File: src/rtl/crypt_dispatch_ctrl_if.sv
// Handshake and engine-bus bundle for crypt_dispatch_ctrl.
// The slave modport is the dispatcher's view. The master modport is the
// view of the host plus the engine pair it drives.
interface crypt_dispatch_ctrl_if #(
    parameter int CIPHER_W = 78
);
    // host request channel
    logic                req_valid;
    logic                req_ready;
    logic [1:0]          req_mode;
    logic [CIPHER_W-1:0] req_data;

    // shared engine bus
    logic                eng_start;
    logic [1:0]          eng_sel;
    logic [CIPHER_W-1:0] eng_data;
    logic                eng_done;
    logic [CIPHER_W-1:0] eng_result;

    // response channel
    logic                rsp_valid;
    logic                rsp_ready;
    logic [1:0]          rsp_mode;
    logic [CIPHER_W-1:0] rsp_data;
    logic [1:0]          rsp_err;

    modport slave (
        input  req_valid, req_mode, req_data, eng_done, eng_result, rsp_ready,
        output req_ready, eng_start, eng_sel, eng_data,
               rsp_valid, rsp_mode, rsp_data, rsp_err
    );

    modport master (
        output req_valid, req_mode, req_data, eng_done, eng_result, rsp_ready,
        input  req_ready, eng_start, eng_sel, eng_data,
               rsp_valid, rsp_mode, rsp_data, rsp_err
    );
endinterface

File: src/rtl/crypt_dispatch_ctrl.sv
// Single-job dispatcher for the crypto engines.
// It accepts an ENC, DEC or PASSGEN request and pulses start on the shared
// engine bus. It then waits for done, or gives up after TIMEOUT cycles, and
// returns a tagged, masked result on a valid/ready response port.
module crypt_dispatch_ctrl #(
    parameter int PLAIN_W  = 60,
    parameter int CIPHER_W = 78,
    parameter int TIMEOUT  = 64,
    parameter int CNT_W    = 16
) (
    input  logic               Clk,
    input  logic               Rst_n,
    crypt_dispatch_ctrl_if.slave bus,
    output logic [CNT_W-1:0]   ok_cnt,
    output logic [CNT_W-1:0]   err_cnt
);
    typedef enum logic [1:0] {
        MODE_ENC     = 2'b00,
        MODE_DEC     = 2'b01,
        MODE_PASSGEN = 2'b10,
        MODE_ILLEGAL = 2'b11
    } mode_t;

    typedef enum logic [1:0] {
        ERR_OK      = 2'b00,
        ERR_ILLEGAL = 2'b01,
        ERR_TIMEOUT = 2'b10
    } err_t;

    typedef enum logic [1:0] {IDLE, START, WAIT, RESP} state_t;

    // Low PLAIN_W bits set. This masks ENC operands and DEC/PASSGEN results.
    localparam logic [CIPHER_W-1:0] PLAIN_MASK = ~({CIPHER_W{1'b1}} << PLAIN_W);
    // Wide enough to hold TIMEOUT-1; TIMEOUT=2 still needs one bit.
    localparam int WAIT_W = (TIMEOUT > 2) ? $clog2(TIMEOUT) : 1;
    localparam logic [WAIT_W-1:0] WAIT_LAST = WAIT_W'(TIMEOUT - 1);

    state_t              state, next_state;
    mode_t               mode_q;
    logic [CIPHER_W-1:0] data_q;
    logic [CIPHER_W-1:0] rsp_data_q;
    err_t                rsp_err_q;
    logic [WAIT_W-1:0]   wait_cnt;

    logic accept;
    logic rsp_fire;
    logic timed_out;

    assign accept    = (state == IDLE) && bus.req_valid;
    assign rsp_fire  = (state == RESP) && bus.rsp_ready;
    assign timed_out = (wait_cnt == WAIT_LAST);

    // State register; reset drops any in-flight job immediately.
    // NOTE: sequential state uses non-blocking (<=) so every flop samples pre-edge values.
    always_ff @(posedge Clk or negedge Rst_n) begin
        if (!Rst_n) state <= IDLE;
        else        state <= next_state;
    end

    // Next-state decode and state-derived outputs.
    // NOTE: every output gets a default first so no path leaves it unassigned (no latch).
    always_comb begin
        next_state    = state;
        bus.req_ready = 1'b0;
        bus.eng_start = 1'b0;
        bus.eng_sel   = 2'b00;
        bus.eng_data  = '0;
        bus.rsp_valid = 1'b0;
        bus.rsp_mode  = 2'b00;
        bus.rsp_data  = '0;
        bus.rsp_err   = 2'b00;
        unique case (state)
            IDLE: begin
                bus.req_ready = 1'b1;
                if (bus.req_valid)
                    next_state = (mode_t'(bus.req_mode) == MODE_ILLEGAL) ? RESP : START;
            end
            START: begin
                bus.eng_start = 1'b1;
                bus.eng_sel   = mode_q;
                bus.eng_data  = data_q;
                next_state    = WAIT;
            end
            WAIT: begin
                bus.eng_sel  = mode_q;
                bus.eng_data = data_q;
                if (bus.eng_done || timed_out) next_state = RESP;
            end
            RESP: begin
                bus.rsp_valid = 1'b1;
                bus.rsp_mode  = mode_q;
                bus.rsp_data  = rsp_data_q;
                bus.rsp_err   = rsp_err_q;
                if (bus.rsp_ready) next_state = IDLE;
            end
            default: next_state = IDLE;
        endcase
    end

    // Job capture, wait counter and result/error latching.
    always_ff @(posedge Clk or negedge Rst_n) begin
        if (!Rst_n) begin
            mode_q     <= MODE_ENC;
            data_q     <= '0;
            rsp_data_q <= '0;
            rsp_err_q  <= ERR_OK;
            wait_cnt   <= '0;
        end else begin
            case (state)
                IDLE: if (accept) begin
                    mode_q     <= mode_t'(bus.req_mode);
                    data_q     <= (mode_t'(bus.req_mode) == MODE_ENC) ? (bus.req_data & PLAIN_MASK)
                                                                     : bus.req_data;
                    rsp_data_q <= '0;
                    rsp_err_q  <= (mode_t'(bus.req_mode) == MODE_ILLEGAL) ? ERR_ILLEGAL : ERR_OK;
                end
                START: wait_cnt <= '0;
                WAIT: begin
                    wait_cnt <= wait_cnt + 1'b1;
                    // done beats timeout when both land in the same cycle
                    if (bus.eng_done) begin
                        rsp_data_q <= (mode_q == MODE_ENC) ? bus.eng_result
                                                           : (bus.eng_result & PLAIN_MASK);
                        rsp_err_q  <= ERR_OK;
                    end else if (timed_out) begin
                        rsp_data_q <= '0;
                        rsp_err_q  <= ERR_TIMEOUT;
                    end
                end
                default: ;
            endcase
        end
    end

    // Saturating job counters, bumped only on the response handshake.
    always_ff @(posedge Clk or negedge Rst_n) begin
        if (!Rst_n) begin
            ok_cnt  <= '0;
            err_cnt <= '0;
        end else if (rsp_fire) begin
            if (rsp_err_q == ERR_OK) begin
                if (ok_cnt != '1) ok_cnt <= ok_cnt + 1'b1;
            end else begin
                if (err_cnt != '1) err_cnt <= err_cnt + 1'b1;
            end
        end
    end
endmodule

File: src/flat_wrapper.sv
// flat-port wrapper written by rule: the top's interface ports become plain ports
module crypt_dispatch_ctrl_flat 
#(
    parameter int PLAIN_W  = 60,
    parameter int CIPHER_W = 78,
    parameter int TIMEOUT  = 64,
    parameter int CNT_W    = 16
)
  (Clk, Rst_n, ok_cnt, err_cnt, bus_req_valid, bus_req_mode, bus_req_data, bus_eng_done, bus_eng_result, bus_rsp_ready, bus_req_ready, bus_eng_start, bus_eng_sel, bus_eng_data, bus_rsp_valid, bus_rsp_mode, bus_rsp_data, bus_rsp_err);
  crypt_dispatch_ctrl_if #(.CIPHER_W(CIPHER_W)) bus_i ();
  input  logic Clk;
  input  logic Rst_n;
  output logic [CNT_W-1:0] ok_cnt;
  output logic [CNT_W-1:0] err_cnt;
  input wire logic [$bits(bus_i.req_valid)-1:0] bus_req_valid;
  input wire logic [$bits(bus_i.req_mode)-1:0] bus_req_mode;
  input wire logic [$bits(bus_i.req_data)-1:0] bus_req_data;
  input wire logic [$bits(bus_i.eng_done)-1:0] bus_eng_done;
  input wire logic [$bits(bus_i.eng_result)-1:0] bus_eng_result;
  input wire logic [$bits(bus_i.rsp_ready)-1:0] bus_rsp_ready;
  output wire logic [$bits(bus_i.req_ready)-1:0] bus_req_ready;
  output wire logic [$bits(bus_i.eng_start)-1:0] bus_eng_start;
  output wire logic [$bits(bus_i.eng_sel)-1:0] bus_eng_sel;
  output wire logic [$bits(bus_i.eng_data)-1:0] bus_eng_data;
  output wire logic [$bits(bus_i.rsp_valid)-1:0] bus_rsp_valid;
  output wire logic [$bits(bus_i.rsp_mode)-1:0] bus_rsp_mode;
  output wire logic [$bits(bus_i.rsp_data)-1:0] bus_rsp_data;
  output wire logic [$bits(bus_i.rsp_err)-1:0] bus_rsp_err;
  assign bus_i.req_valid = bus_req_valid;
  assign bus_i.req_mode = bus_req_mode;
  assign bus_i.req_data = bus_req_data;
  assign bus_i.eng_done = bus_eng_done;
  assign bus_i.eng_result = bus_eng_result;
  assign bus_i.rsp_ready = bus_rsp_ready;
  assign bus_req_ready = bus_i.req_ready;
  assign bus_eng_start = bus_i.eng_start;
  assign bus_eng_sel = bus_i.eng_sel;
  assign bus_eng_data = bus_i.eng_data;
  assign bus_rsp_valid = bus_i.rsp_valid;
  assign bus_rsp_mode = bus_i.rsp_mode;
  assign bus_rsp_data = bus_i.rsp_data;
  assign bus_rsp_err = bus_i.rsp_err;
  crypt_dispatch_ctrl #(.PLAIN_W(PLAIN_W), .CIPHER_W(CIPHER_W), .TIMEOUT(TIMEOUT), .CNT_W(CNT_W)) u_core (.Clk(Clk), .Rst_n(Rst_n), .bus(bus_i), .ok_cnt(ok_cnt), .err_cnt(err_cnt));
endmodule
File: config.mk
export PLATFORM = ihp-sg13g2
export DESIGN_NAME = crypt_dispatch_ctrl_flat
export DESIGN_NICKNAME = d
export VERILOG_FILES = /design/src/rtl/crypt_dispatch_ctrl_if.sv /design/src/rtl/crypt_dispatch_ctrl.sv /design/src/flat_wrapper.sv
export SDC_FILE = /design/constraint.sdc
export NUM_CORES = 1
export LEC_CHECK = 0
export ABC_AREA = 1
export BUFFER_PORTS_ARGS = -buffer_cell sg13g2_buf_4
export CORE_MARGIN = 25
export CORE_UTILIZATION = 42
export DETAILED_ROUTE_END_ITERATION = 12
export MAX_ROUTING_LAYER = Metal4
export PLACE_DENSITY_LB_ADDON = 0.12
export SYNTH_ARGS = -nofsm -noshare
export SYNTH_HDL_FRONTEND = slang
export SYNTH_SLANG_ARGS = --single-unit
File: constraint.sdc
create_clock -name Clk -period 1.5 [get_ports Clk]
set_input_delay 0 -clock Clk [delete_from_list [all_inputs] [get_ports Clk]]
set_output_delay 0 -clock Clk [all_outputs]
set_load 0.01 [all_outputs]
### Word level (Yosys, flattened, before mapping)

Cells that the tools add are included.

| storage, ports and cells | value |
|---|---|
| bits in registers | 200 |
| input bits | 163 |
| output and inout bits | 197 |
| word-level logic and storage cells | 64 |

| operators by class | value |
|---|---|
| $add $sub $neg | 3 |
| equal/unequal tests | 12 |
| muxes and demuxes | 25 |
| bitwise gates (word level) | 1 |
| reductions and logical operators | 15 |

Operator list:

| operator | count |
|---|---|
| $mux 78 | 7 |
| $pmux 78 s2 | 1 |
| $add 16x1->16 const B | 2 |
| $ne 16x16->1 const B | 2 |
| $mux 2 | 10 |
| $pmux 6 s2 | 1 |
| $reduce_and 3->1 | 4 |
| $logic_not 2->1 | 4 |
| $pmux 2 s4 | 1 |
| $add 6x1->6 const B | 1 |
| $eq 2x2->1 const B | 3 |
| $eq 6x6->1 const B | 1 |
| $mux 1 | 4 |
| $ne 2x1->1 const B | 2 |
| $ne 2x2->1 const B | 2 |
| $pmux 2 s2 | 1 |
| $reduce_bool 2->1 | 2 |
| $ne 3x2->1 const B | 1 |
| $eq 2x1->1 const B | 1 |
| $logic_and 1x1->1 | 2 |
| $reduce_and 2->1 | 1 |
| $reduce_or 2->1 | 1 |
| $logic_or 1x1->1 | 1 |
| $not 1->1 | 1 |

### Longest topological paths before layout

Gate-level depths: netlist (run 1).

| logic depth | value |
|---|---|
| word-level depth | 4 |
| depth in mapped cells | 12 |

### Worst setup path before layout (run 1)

OpenSTA, ideal clock, no wires.

| timing path | value |
|---|---|
| path kind | reg2reg |
| start point | register u_core.err_cnt[0] |
| end point | register u_core.err_cnt[4] |
| arrival time | 1.518 ns |
| required time | 1.381 ns |
| setup slack | -0.137 ns |
| cell stages (with the launch flop) | 13 |
| buffers on the path | 2 |
| period minus slack after synthesis | 1.637 ns |
| cells stage by stage | dfrbpq_1 nand2_2 nor3_2 nand4_1 nor3_2 nand3_1 nor3_2 nand3_1 buf_4 nand2_2 buf_8 nand2_2 nand2_2 |

| between the ends | value |
|---|---|
| word-level cells in the longest chain between the ends | 2 |

RTL lines:

| item | line | RTL |
|---|---|---|
| start, declared | crypt_dispatch_ctrl.sv:15 | `output logic [CNT_W-1:0] err_cnt` |
| start signal, assigned | crypt_dispatch_ctrl.sv:144 | `if (err_cnt != '1) err_cnt <= err_cnt + 1'b1;` |
| branches (longest 2 deep; another with $add 16x1->16) | n/a |  |

Parallel ways; which one is timed is not known.
A chain may end at the register's enable or synchronous reset.

### Worst setup path in the final report (run 1)

| timing path | value |
|---|---|
| start point | register u_core.ok_cnt[0] |
| end point | register u_core.ok_cnt[13] |

| between the ends | value |
|---|---|
| word-level cells in the longest chain between the ends | 2 |

RTL lines:

| item | line | RTL |
|---|---|---|
| start, declared | crypt_dispatch_ctrl.sv:14 | `output logic [CNT_W-1:0] ok_cnt,` |
| start signal, assigned | crypt_dispatch_ctrl.sv:142 | `if (ok_cnt != '1) ok_cnt <= ok_cnt + 1'b1;` |
| branches (longest 2 deep; another with $add 16x1->16) | n/a |  |

Parallel ways; which one is timed is not known.

==> results by group, run 1 <==
Status
  – Result of the run: finished with violations
  – Violated checks: max-fanout violations

Die
  – Vertical die dimension: 251.4 um
  – Core area: 0.03944 mm2
  – Total Die Area: 0.06318 mm2
  – Floorplan die width: 251.4 um
  – Well Taps: 0
  – Number of placement rows: 52
  – Starting Density: 43.18%
  – I/O pin total: 360

Route
  – Detail Route Metal4 WL: 835 um
  – Remaining design rule violation count: 0
  – Routed Metal2 length: 26.79 mm
  – Detailed router's first-iteration violation count: 513
  – Via-to-Cell Ratio: 5.155
  – Routed WL per cell: 27.74 um
  – First-pass iteration count of the detailed router: 5
  – Wire length on Metal3: 20.25 mm
  – Vias post-DR: 8897
  – Routed WL: 47.87 mm
  – Antenna Violating Nets Remaining: 0

Setup path
  – Endpoint type of the worst setup path: flip-flop
  – WS Path Type: reg -> reg
  – Arrival @ worst endpoint: 1740 ps
  – CP max FO: 3
  – Kind of start point of the critical path: flip-flop
  – Required time of the critical path: 1760 ps

Logic synthesis
  – Flip-flop and latch count after synthesis: 200
  – Fraction of post-synthesis cell area in the top cell type by area: 57.54%
  – YS warnings: 1
  – Top cells by area in the synthesized netlist: dfrbpq_1 (58%), mux2_1 (6.4%), o21ai_1 (5.8%)
  – Per-instance average area after synthesis: 16.73 um2
  – Most frequent cells after synthesis: dfrbpq_1 (200), inv_1 (137), nand2_1 (116)
  – Area of the mapped netlist: 0.01703 mm2
  – Distinct cell type count of the synthesized netlist: 20
  – Syn_nets: 1181
  – Cell accounting for the most synthesized area: dfrbpq_1
  – Cell with the most instances after synthesis: dfrbpq_1
  – Mapped Cells: 1018
  – Sequential area share after synthesis: 57.54%
  – Leading register cell type out of synthesis: dfrbpq_1

STA
  – Final Critical Period: 1485 ps
  – Count of endpoints failing setup in the final report: 0
  – Final count of pins violating max slew: 0
  – Skew final: 10.83 ps
  – Worst rel slew slack: 89.26%
  – Fmax: 673.2 MHz
  – Pins over their fanout limit: 1
  – Hold Fails Final Rpt: 0
  – Min setup slack post-route: 14.63 ps
  – Setup tns final: 0 ps
  – Final cycle utilization of the critical path: 99.02%
  – Unrepaired setup endpoints after global routing: true
  – Actual slew at the worst max-slew pin: 269.3 ps

Cells and area
  – Layout area overhead: 62.80%
  – Final net count: 1881
  – Diode insertion count for antenna repair: 0
  – Total area of multi-input combinational cells: 0.006089 mm2
  – Area of all placed cells without fillers: 0.02772 mm2
  – Combined flip-flop and latch cell area: 0.009816 mm2
  – Final-layout fill cell count: 1747
  – Layout cell share with drive strength beyond 1: 31.40%

Global route
  – GRT Residual Overflow: 0
  – First-pass GRT wire length: 70.75 mm
  – Initial antenna violation count: 0
  – Via count of the first global-routing pass: 9586
  – Largest net degree at the start of global routing: 17
  – Global routing usage summed across all routing layers: 13.64%

Clock network
  – Clock buffer count from CTS: 49
  – Worst-skew pair later-pin latency: 380 ps
  – Clock-pin slew on the worst setup and hold paths: 30 ps
  – Clock Root Buffer: buf_8
  – # H-tree levels: 5
  – Clock Path Buffers: 3
  – CTS tree: done
  – CTS sink count: 200

Power and ir drop
  – Clock group share of total power: 20.2%
  – Fraction of power consumed by sequential logic: 45.6%
  – Power share of the combinational group: 34.1%
  – Internal Dissipation: 17800 uW
  – Net load switching power: 6055 uW
  – Worst IR drop on VDD: 25.85 mV
  – Overall power of the completed layout: 23850 uW
  – Pwr Density: 860.5 mW/mm2
  – Switching share of total power: 25.38%
  – Leak: 1.020 uW

Job
  – Number of violations of the max-capacitance limit: 0

Place
  – DP Worst Slack: 18.80 ps
  – Post-placement cell area: 0.02308 mm2
  – Input/output buffers: 359
  – Routability-driven placement congestion ratio: 0.7286
  – DPL Wire Length: 36.80 mm

Min path
  – Class of the most critical hold timing path: in -> reg
worst max-delay path, cell delays in order (launching register included):
cell,delay [ps]
dfrbpq_2,180
nand2_2,70
nor3_2,110
nand4_1,180
nor3_2,130
nand3_1,140
nor3_2,130
nand3_1,130
buf_2,110
buf_2,80
nand2_1,30
nand2_1,50
nand2_1,40
area by class of cell:
cell class,count,area share (%)
flip-flops and latches,200,35.41
multi-input cells,624,21.96
repair buffers,705,34.25
clock buffers,51,5.478
clock inverters,8,0.1571
inverters,138,2.742
layout by cell type, fill, tap and decap left out:
cell,n
a21oi_1,15
and3_1,1
buf_1,138
buf_16,16
buf_2,26
buf_4,368
buf_8,43
dfrbpq_1,190
dfrbpq_2,10
dlygate4sd3_1,165
inv_1,141
inv_2,5
mux2_1,60
nand2_1,104
nand2_2,56
nand3_1,56
nand4_1,3
nor2_1,102
nor2_2,9
nor2b_1,83
nor2b_2,3
nor3_1,3
nor3_2,6
o21ai_1,109
xnor2_1,8
xor2_1,6
sequential cells by signal, summed over array words and instances (netlist names):
| name | count |
|---|---|
| u_core.state | 2 |
| u_core.wait_cnt | 6 |
| u_core.rsp_data_q | 78 |
| u_core.ok_cnt | 16 |
| u_core.rsp_err_q | 2 |
| u_core.data_q | 78 |
| u_core.mode_q | 2 |
| u_core.err_cnt | 16 |
routing by layer:
layer,part of all wire (%),global-route usage [%],up-vias
Metal1,-,-,4758
Metal2,56,25.50,4020
Metal3,42,15.04,119
Metal4,1.7,0,0
Metal5,0,-,-
power groups by stage:
stage	clock (uW)	combinational [uW]	sequential (uW)
2_1_floorplan	0	3640	10800
3_3_place_gp	0	7440	10900
3_5_place_dp	0	7550	10900
4_1_cts	4890	7950	10900
5_1_grt	5130	8850	11000
6_report	4830	8140	10900
what timing repair did:
item	in CTS	in global routing
hold buffers	165	0
pin swaps	0	17
hold endpoints to repair	170	0
gates resized for setup	13	47
setup buffers	0	27
setup endpoints to repair	73	129
logic make-up after synthesis:
family                 after synthesis  share of synthesized area [%]
AND/OR/NAND/NOR                    426                          21.05
flip-flops                         200                          57.54
buffers and inverters              194                          7.214
AO/OA/AOI/OAI                      124                          6.606
multiplexers                        60                          6.393
XOR/XNOR                            14                          1.193
final timing paths:
kind	startpoint	to	slack, ps	cells after the start
min reg2reg	u_core.rsp_data_q[72]$_DFFE_PN0P_	u_core.rsp_data_q[72]$_DFFE_PN0P_	290	2
min in group asynchronous	Rst_n	u_core.rsp_data_q[8]$_DFFE_PN0P_	340	3
max reg2reg	u_core.ok_cnt[0]$_DFFE_PN0P_	u_core.ok_cnt[13]$_DFFE_PN0P_	10	12
max	u_core.ok_cnt[0]$_DFFE_PN0P_	u_core.ok_cnt[13]$_DFFE_PN0P_	10	12
max in group asynchronous	Rst_n	u_core.data_q[62]$_DFFE_PN0P_	650	5
min	bus_req_data[75]	u_core.data_q[75]$_DFFE_PN0P_	170	4
metrics by stage:
stage	std cells	util [%]	hold slack (ps)
3_3_place_gp	1475	58.51	165.4
5_1_grt	1726	70.29	126.9
2_1_floorplan	1018	-	82.61
6_report	1726	70.29	167.9
3_5_place_dp	1476	58.53	169.3
4_1_cts	1700	69.42	134.4
(Power assumes the default switching activity.)
==> run 2, diff against run 1 <==
--- a/config.mk
+++ b/config.mk
@@ -8,7 +8,7 @@
 export ABC_AREA = 1
 export BUFFER_PORTS_ARGS = -buffer_cell sg13g2_buf_4
 export CORE_MARGIN = 25
-export CORE_UTILIZATION = 42
+export CORE_UTILIZATION = 45
 export DETAILED_ROUTE_END_ITERATION = 12
 export MAX_ROUTING_LAYER = Metal4
 export PLACE_DENSITY_LB_ADDON = 0.12
==> run 2 against run 1 <==
Compared with the run above: fmax grew 1.9%; the run still ends with max-fanout violations unresolved; count of clock-buffer cells in the layout grew 1; setup slack improved by 28 ps; sequential power about the same; core utilization rose by 3.6 points; flip-flop and latch count unchanged; first-iteration DRC count increased by 23%; cell count down 0.52%; cell area shrank 0.31%; non-clock buffer count is 10 lower.
==> results by group, run 2 (same netlist as run 1, synthesis figures left out) <==
Min path
  – Class of the most critical hold timing path: in -> reg
  – Endpoint of the worst hold-timing path: u_core.rsp_data_q[34]$_DFFE_PN0P_
  – Hold path startpoint: bus_eng_result[34]
  – Number of cells traversed by the worst hold path: 4 (unchanged)

Global route
  – Metal3 Usage GRT: 15.50% (+0.46 points)
  – Largest net degree at the start of global routing: 17 (unchanged)
  – GRT Residual Overflow: 0 (unchanged)
  – Global routing usage summed across all routing layers: 14.72% (+1.1 points)
  – Initial antenna violation count: 0 (unchanged)
  – Grt Metal2 use: 27.82% (+2.3 points)
  – First-pass GRT wire length: 71.67 mm (+1.3%)
  – Busiest layer in global routing: Metal2
  – Via count of the first global-routing pass: 9494 (-0.96%)
  – Fraction of Metal4 tracks used by global routing: 0.6158% (+0.62 points)

Route
  – First-pass iteration count of the detailed router: 4 (-1)
  – Detailed router's first-iteration violation count: 630 (+23%)
  – Routed WL: 48.70 mm (+1.7%)
  – Via-to-Cell Ratio: 5.302 (+2.9%)
  – Antenna Violating Nets Remaining: 0 (unchanged)
  – Vias post-DR: 9103 (+2.3%)
  – Remaining design rule violation count: 0 (unchanged)
  – Routed WL per cell: 28.36 um (+2.3%)

Setup path
  – Reg2Reg Launch Point: u_core.ok_cnt[0]$_DFFE_PN0P_
  – Required time of the critical path: 1760 ps (about the same)
  – Library cell appearing most often on the critical path: nand2_2
  – WS Path Type: reg -> reg
  – Register-to-Register Setup Slack: 40 ps (+30 ps)
  – Max incr delay on CP: 190 ps (about the same)
  – R2R Path End: u_core.ok_cnt[4]$_DFFE_PN0P_
  – Reg2Reg Depth: 13 (+1)
  – Arrival @ worst endpoint: 1710 ps (-30 ps)
  – CP max FO: 8 (+5)
  – Series of cell instances along the critical path: nand2_2 > nor3_2 > nand4_1 > buf_2 > nor3_2 > nand3_1 > nor3_2 > nand3_1 > buf_1 > nand2_2 > buf_8 > nand2_2 > nand2_2
  – Endpoint type of the worst setup path: flip-flop
  – Cell with the biggest individual delay on the critical path: dfrbpq_2
  – Kind of start point of the critical path: flip-flop

Cells and area
  – Layout area overhead: 62.30%
  – Final net count: 1871 (-0.53%)
  – Finished Core Util: 73.93% (+3.6 points)
  – Most common library cell in the layout ignoring fill and taps: buf_4
  – Regs by FF count: u_core.data_q (78), u_core.rsp_data_q (78)
  – Area of all placed cells without fillers: 0.02764 mm2 (-0.31%)
  – Diode insertion count for antenna repair: 0 (unchanged)
  – Layout cell share with drive strength beyond 1: 31.45% (+0.048 points)
  – Number of standard cells in the final layout excluding fillers: 1717 (-0.52%)
  – Commonest cells after routing, fill and taps aside: buf_4 (362), dfrbpq_1 (191), dlygate4sd3_1 (164)
  – Final-layout fill cell count: 1532 (-12%)

Power and ir drop
  – Pwr Density: 864.4 mW/mm2 (+0.46%)
  – Worst IR drop on VDD: 22.94 mV (-11%)
  – Leak: 0.9091 uW (-11%)

Clock network
  – CTS tree: done
  – Clock Root Buffer: buf_8
  – Clock buffer count from CTS: 49 (unchanged)
  – # H-tree levels: 5 (unchanged)
  – Clock-pin slew on the worst setup and hold paths: 30 ps (about the same)
  – CTS sink count: 200 (unchanged)
  – Worst-skew pair later-pin latency: 380 ps (about the same)
  – Clock Path Buffers: 3 (unchanged)

Die
  – Floorplan die width: 244.5 um (-2.7%)
  – I/O pin total: 360 (unchanged)
  – Vertical die dimension: 244.5 um (-2.7%)
  – Total Die Area: 0.05979 mm2 (-5.4%)
  – Core area: 0.03738 mm2 (-5.2%)
  – Starting Density: 45.55% (+2.4 points)
  – Number of placement rows: 51 (-1.9%)
  – Well Taps: 0 (unchanged)

Place
  – DPL Wire Length: 36.88 mm (+0.22%)
  – Input/output buffers: 359 (unchanged)
  – Count of placed standard cells including taps: 1478 (+0.14%)
  – Routability-driven placement congestion ratio: 0.7113 (-2.4%)
  – Post-placement cell area: 0.02307 mm2 (about the same)

STA
  – Fmax: 686.2 MHz (+1.9%)
  – Skew final: 6.950 ps (-3.881 ps)
  – Count of endpoints failing setup in the final report: 0 (unchanged)
  – Unrepaired setup endpoints after global routing: true
  – Final count of pins violating max slew: 0 (unchanged)
  – Final Critical Period: 1457 ps (-28.13 ps)
  – Hold Fails Final Rpt: 0 (unchanged)
  – Worst rel slew slack: 89.46% (+0.19 points)
  – Final cycle utilization of the critical path: 97.15% (-1.9 points)
  – Pins over their fanout limit: 1 (unchanged)
  – Actual slew at the worst max-slew pin: 264.4 ps (-4.877 ps)

Status
  – Violated checks: max-fanout violations
  – Result of the run: finished with violations

Job
  – Number of violations of the max-capacitance limit: 0 (unchanged)
## run 2: metal layers
layer | up-vias | wire (um)
Metal5 | - | 0
Metal1 | 4739 | -
Metal4 | 0 | 1816
Metal2 | 4168 | 27000
Metal3 | 196 | 19880
## run 2: how the worst max path moves through the flow
stage | startpoint | end | slack, ps | depth (start not counted)
after global placement | u_core.ok_cnt[3]$_DFFE_PN0P_ | u_core.ok_cnt[7]$_DFFE_PN0P_ | 40 | 11
after CTS | u_core.state[1]$_DFFE_PN0P_ | bus_rsp_data[20] | 2 | 7
after floorplan | u_core.err_cnt[0]$_DFFE_PN0P_ | u_core.err_cnt[4]$_DFFE_PN0P_ | -100 | 12
after detailed placement | u_core.ok_cnt[3]$_DFFE_PN0P_ | u_core.ok_cnt[8]$_DFFE_PN0P_ | -20 | 11
after global routing | u_core.ok_cnt[0]$_DFFE_PN0P_ | u_core.ok_cnt[4]$_DFFE_PN0P_ | -100 | 13
final | u_core.ok_cnt[0]$_DFFE_PN0P_ | u_core.ok_cnt[4]$_DFFE_PN0P_ | 40 | 13
## run 2: final cells by class
class	instances	area, um2	share of cell area (%)
clock buffers	52	1526	5.521
clock inverters	8	43.55	0.1576
inverters	138	758.4	2.744
multi-input cells	624	6082	22.01
flip-flops and latches	200	9814	35.51
repair buffers	695	9413	34.06
## run 2: power breakdown
part / switching, uW / internal, uW
clock network: 1630 / 3210
registers: 576 / 10300
logic: 3920 / 4240
total: 6120 / 17800
## run 2: timing repair
action,in CTS,in global routing
gates resized for setup,8,44
hold buffers,164,0
endpoints found under the setup margin,108,177
endpoints found under the hold margin,170,0
pin swaps,3,10
setup buffers,7,11
gates cloned,0,0
## run 2: metrics by stage
stage	total power [uW]	setup slack, ps	hold slack [ps]	setup TNS, ps
2_1_floorplan	14440	-95.74	82.61	-1887
3_3_place_gp	18360	39.85	164.2	0
3_5_place_dp	18500	-22.97	168.1	-135.5
4_1_cts	23710	1.954	136.3	0
5_1_grt	25020	-96.23	141.3	-2002
6_report	23890	42.76	165.5	0
## run 2: critical path, delay by kind of cell, from the launching register on
family / cells / cell delay (ps)
buffers and inverters: 3 / 310
and+or+nand+nor: 10 / 830
DFF: 1 / 190
==> run 3, diff against run 2 <==
--- a/config.mk
+++ b/config.mk
@@ -5,7 +5,6 @@
 export SDC_FILE = /design/constraint.sdc
 export NUM_CORES = 1
 export LEC_CHECK = 0
-export ABC_AREA = 1
 export BUFFER_PORTS_ARGS = -buffer_cell sg13g2_buf_4
 export CORE_MARGIN = 25
 export CORE_UTILIZATION = 45
==> run 3 against run 2 <==
Compared with the run above: flip-flop and latch count unchanged; the run still ends with max-fanout violations unresolved; largest power group unchanged; die area decreased by 0.15%; setup slack gained 80 ps; combinational power increased by 1%; total power increased by 0.98%; routed wire length is 1.6% lower; clock skew decreased by 1.7 ps; area after synthesis down 0.19%; critical endpoint is now bus_eng_data[75].
==> results by group, run 3 <==
Logic synthesis
  – Per-instance average area after synthesis: 19.47 um2 (+16%)
  – YS warnings: 1 (unchanged)
  – Cell accounting for the most synthesized area: dfrbpq_1
  – Cell with the most instances after synthesis: and2_1
  – Most frequent cells after synthesis: and2_1 (251), dfrbpq_1 (200), a21o_1 (83)
  – Syn_nets: 1036 (-12%)
  – Leading register cell type out of synthesis: dfrbpq_1
  – Mapped Cells: 873 (-14%)
  – Area of the mapped netlist: 0.01700 mm2 (-0.19%)
  – Flip-flop and latch count after synthesis: 200 (unchanged)
  – Sequential area share after synthesis: 57.65% (+0.11 points)
  – Fraction of post-synthesis cell area in the top cell type by area: 57.65% (+0.11 points)
  – Distinct cell type count of the synthesized netlist: 31 (+55%)
  – Top cells by area in the synthesized netlist: dfrbpq_1 (58%), and2_1 (13%), mux2_1 (6.9%)

STA
  – Count of endpoints failing setup in the final report: 0 (unchanged)
  – Final Critical Period: 1377 ps (-79.95 ps)
  – Final cycle utilization of the critical path: 91.82% (-5.3 points)
  – Pins over their fanout limit: 1 (unchanged)
  – Skew final: 5.296 ps (-1.655 ps)
  – Worst rel slew slack: 85.29% (-4.2 points)
  – Final count of pins violating max slew: 0 (unchanged)
  – Actual slew at the worst max-slew pin: 368.8 ps (+104.4 ps)
  – Hold Fails Final Rpt: 0 (unchanged)
  – Min setup slack post-route: 122.7 ps (+79.95 ps)
  – Setup tns final: 0 ps (unchanged)
  – Unrepaired setup endpoints after global routing: false
  – Fmax: 726.1 MHz (+5.8%)

Cells and area
  – Most common library cell in the layout ignoring fill and taps: buf_4
  – Diode insertion count for antenna repair: 0 (unchanged)
  – Commonest cells after routing, fill and taps aside: buf_4 (369), and2_1 (251), dfrbpq_1 (198)
  – Number of standard cells in the final layout excluding fillers: 1524 (-11%)
  – Layout cell share with drive strength beyond 1: 29.99% (-1.5 points)
  – Final net count: 1681 (-10%)
  – Regs by FF count: u_core.data_q (78), u_core.rsp_data_q (78)
  – Layout area overhead: 59.40%

Power and ir drop
  – Pwr Density: 890.4 mW/mm2 (+3.0%)
  – Worst IR drop on VDD: 17.83 mV (-22%)
  – Switching share of total power: 24.66% (-0.96 points)
  – Overall power of the completed layout: 24120 uW (+0.98%)
  – Fraction of power consumed by sequential logic: 45.8% (+0.2 points)
  – Internal Dissipation: 18170 uW (+2.3%)
  – Power share of the combinational group: 34.3% (about the same)
  – Leak: 0.9476 uW (+4.2%)
  – Net load switching power: 5948 uW (-2.8%)
  – Clock group share of total power: 19.9% (-0.3 points)

Setup path
  – WS Path Type: reg -> out
  – Endpoint type of the worst setup path: primary output
  – Arrival @ worst endpoint: 1380 ps (-330 ps)
  – Kind of start point of the critical path: flip-flop
  – CP max FO: 8 (unchanged)
  – Reg2Reg Depth: 6 (-7)
  – Required time of the critical path: 1500 ps (-260 ps)

Route
  – First-pass iteration count of the detailed router: 4 (unchanged)
  – Vias post-DR: 8428 (-7.4%)
  – Wire length on Metal3: 21.82 mm (+9.7%)
  – Routed WL: 47.93 mm (-1.6%)
  – Detailed router's first-iteration violation count: 490 (-22%)
  – Via-to-Cell Ratio: 5.530 (+4.3%)
  – Detail Route Metal4 WL: 972 um (-46%)
  – Remaining design rule violation count: 0 (unchanged)
  – Antenna Violating Nets Remaining: 0 (unchanged)
  – Routed Metal2 length: 25.14 mm (-6.9%)
  – Routed WL per cell: 31.45 um (+11%)

Die
  – Core area: 0.03729 mm2 (-0.25%)
  – Well Taps: 0 (unchanged)
  – Floorplan die width: 244.3 um (about the same)
  – Starting Density: 45.57% (about the same)
  – Total Die Area: 0.05970 mm2 (-0.15%)
  – Number of placement rows: 51 (unchanged)
  – Vertical die dimension: 244.3 um (about the same)
  – I/O pin total: 360 (unchanged)

Clock network
  – Clock buffer count from CTS: 49 (unchanged)
  – Clock Root Buffer: buf_8
  – CTS sink count: 200 (unchanged)
  – # H-tree levels: 5 (unchanged)
  – CTS tree: done
  – Clock Path Buffers: 3 (unchanged)
  – Worst-skew pair later-pin latency: 370 ps (about the same)
  – Clock-pin slew on the worst setup and hold paths: 30 ps (about the same)

Place
  – Routability-driven placement congestion ratio: 0.7540 (+6.0%)
  – DP Worst Slack: 159.5 ps (+182.5 ps)
  – Count of placed standard cells including taps: 1299 (-12%)
  – DPL Wire Length: 35.57 mm (-3.6%)
  – Input/output buffers: 359 (unchanged)

Global route
  – First-pass GRT wire length: 70.83 mm (-1.2%)
  – Largest net degree at the start of global routing: 17 (unchanged)
  – GRT Residual Overflow: 0 (unchanged)
  – Initial antenna violation count: 0 (unchanged)
  – Via count of the first global-routing pass: 9161 (-3.5%)
  – Global routing usage summed across all routing layers: 14.57% (-0.15 points)

Status
  – Result of the run: finished with violations
  – Violated checks: max-fanout violations

Min path
  – Number of cells traversed by the worst hold path: 3 (-1)
  – Class of the most critical hold timing path: in -> reg

Job
  – Number of violations of the max-capacitance limit: 0 (unchanged)
## run 3: cell types whose count changed in the layout (fill, tap and decap cells not counted), moves of 14 or more
cell	previous run	this run
a21o_1	0	83
and2_1	0	251
buf_1	128	97
buf_2	32	18
inv_1	142	13
nand2_1	105	51
nand2_2	55	1
nand3_1	56	20
nor2_1	102	8
nor2b_1	84	3
o21ai_1	109	30
## run 3: metrics by stage
step	utilization (%)	cell area, um2	hold slack (ps)
global route	72.65	27090	159.6
global placement	60.94	22720	166.1
finish	72.65	27090	182.7
CTS	72.43	27010	160.3
detailed placement	60.94	22720	167.5
floorplan	-	17000	81.34
## run 3: kinds of logic after synthesis
group	share of synthesized area [%]
AO/OA/AOI/OAI	8.786
buffers and inverters	4.100
flip-flops	57.65
AND/OR/NAND/NOR	20.99
multiplexers	6.939
XOR/XNOR	1.537
## run 3: layout make-up
type	instances	area [um2]
clock buffers	49	1504
clock inverters	8	43.55
fillers	1505	10200
inverters	6	38.10
multi-input cells	601	6505
flip-flops and latches	200	9801
repair buffers	660	9199
## run 3: critical path, stage by stage, from the launching register on
cell,delay (ps)
dfrbpq_2,210
buf_8,90
xor2_1,150
buf_8,120
buf_4,110
buf_4,120
and2_1,110
buf_4,100
## run 3: path summary, 6_finish.rpt
| kind | start | endpoint | slack [ps] |
|---|---|---|---|
| max in group asynchronous | Rst_n | u_core.rsp_data_q[56]$_DFFE_PN0P_ | 630 |
| max reg2reg | u_core.state[1]$_DFFE_PN0P_ | u_core.data_q[21]$_DFFE_PN0P_ | 130 |
| min reg2reg | u_core.data_q[73]$_DFFE_PN0P_ | u_core.data_q[73]$_DFFE_PN0P_ | 280 |
| max | u_core.state[1]$_DFFE_PN0P_ | bus_eng_data[75] | 120 |
| min | bus_rsp_ready | u_core.state[0]$_DFFE_PN0P_ | 180 |
| min in group asynchronous | Rst_n | u_core.err_cnt[2]$_DFFE_PN0P_ | 290 |
## run 3: metal layers
layer   global-route usage, %  part of all wire [%]  up-vias
Metal1                      -                     -     4362
Metal2                  26.07                    52     3944
Metal3                  16.71                    46      122
Metal4                 0.3380                   2.0        0
Metal5                      -                     0        -
## run 3: power groups by stage
stage	Sequential [uW]	Combinational, uW	Clock, uW
final	11000	8270	4810
after global routing	11200	8890	5100
after CTS	11000	8080	4860
after global placement	11100	7610	0
after floorplan	10800	3780	0
after detailed placement	11100	7680	0
## run 3: what timing repair did
action | in CTS | in global routing
hold endpoints to repair | 169 | 0
gates resized for setup | 14 | 13
setup buffers | 0 | 3
setup endpoints to repair | 106 | 129
pin swaps | 1 | 1
hold buffers | 165 | 0
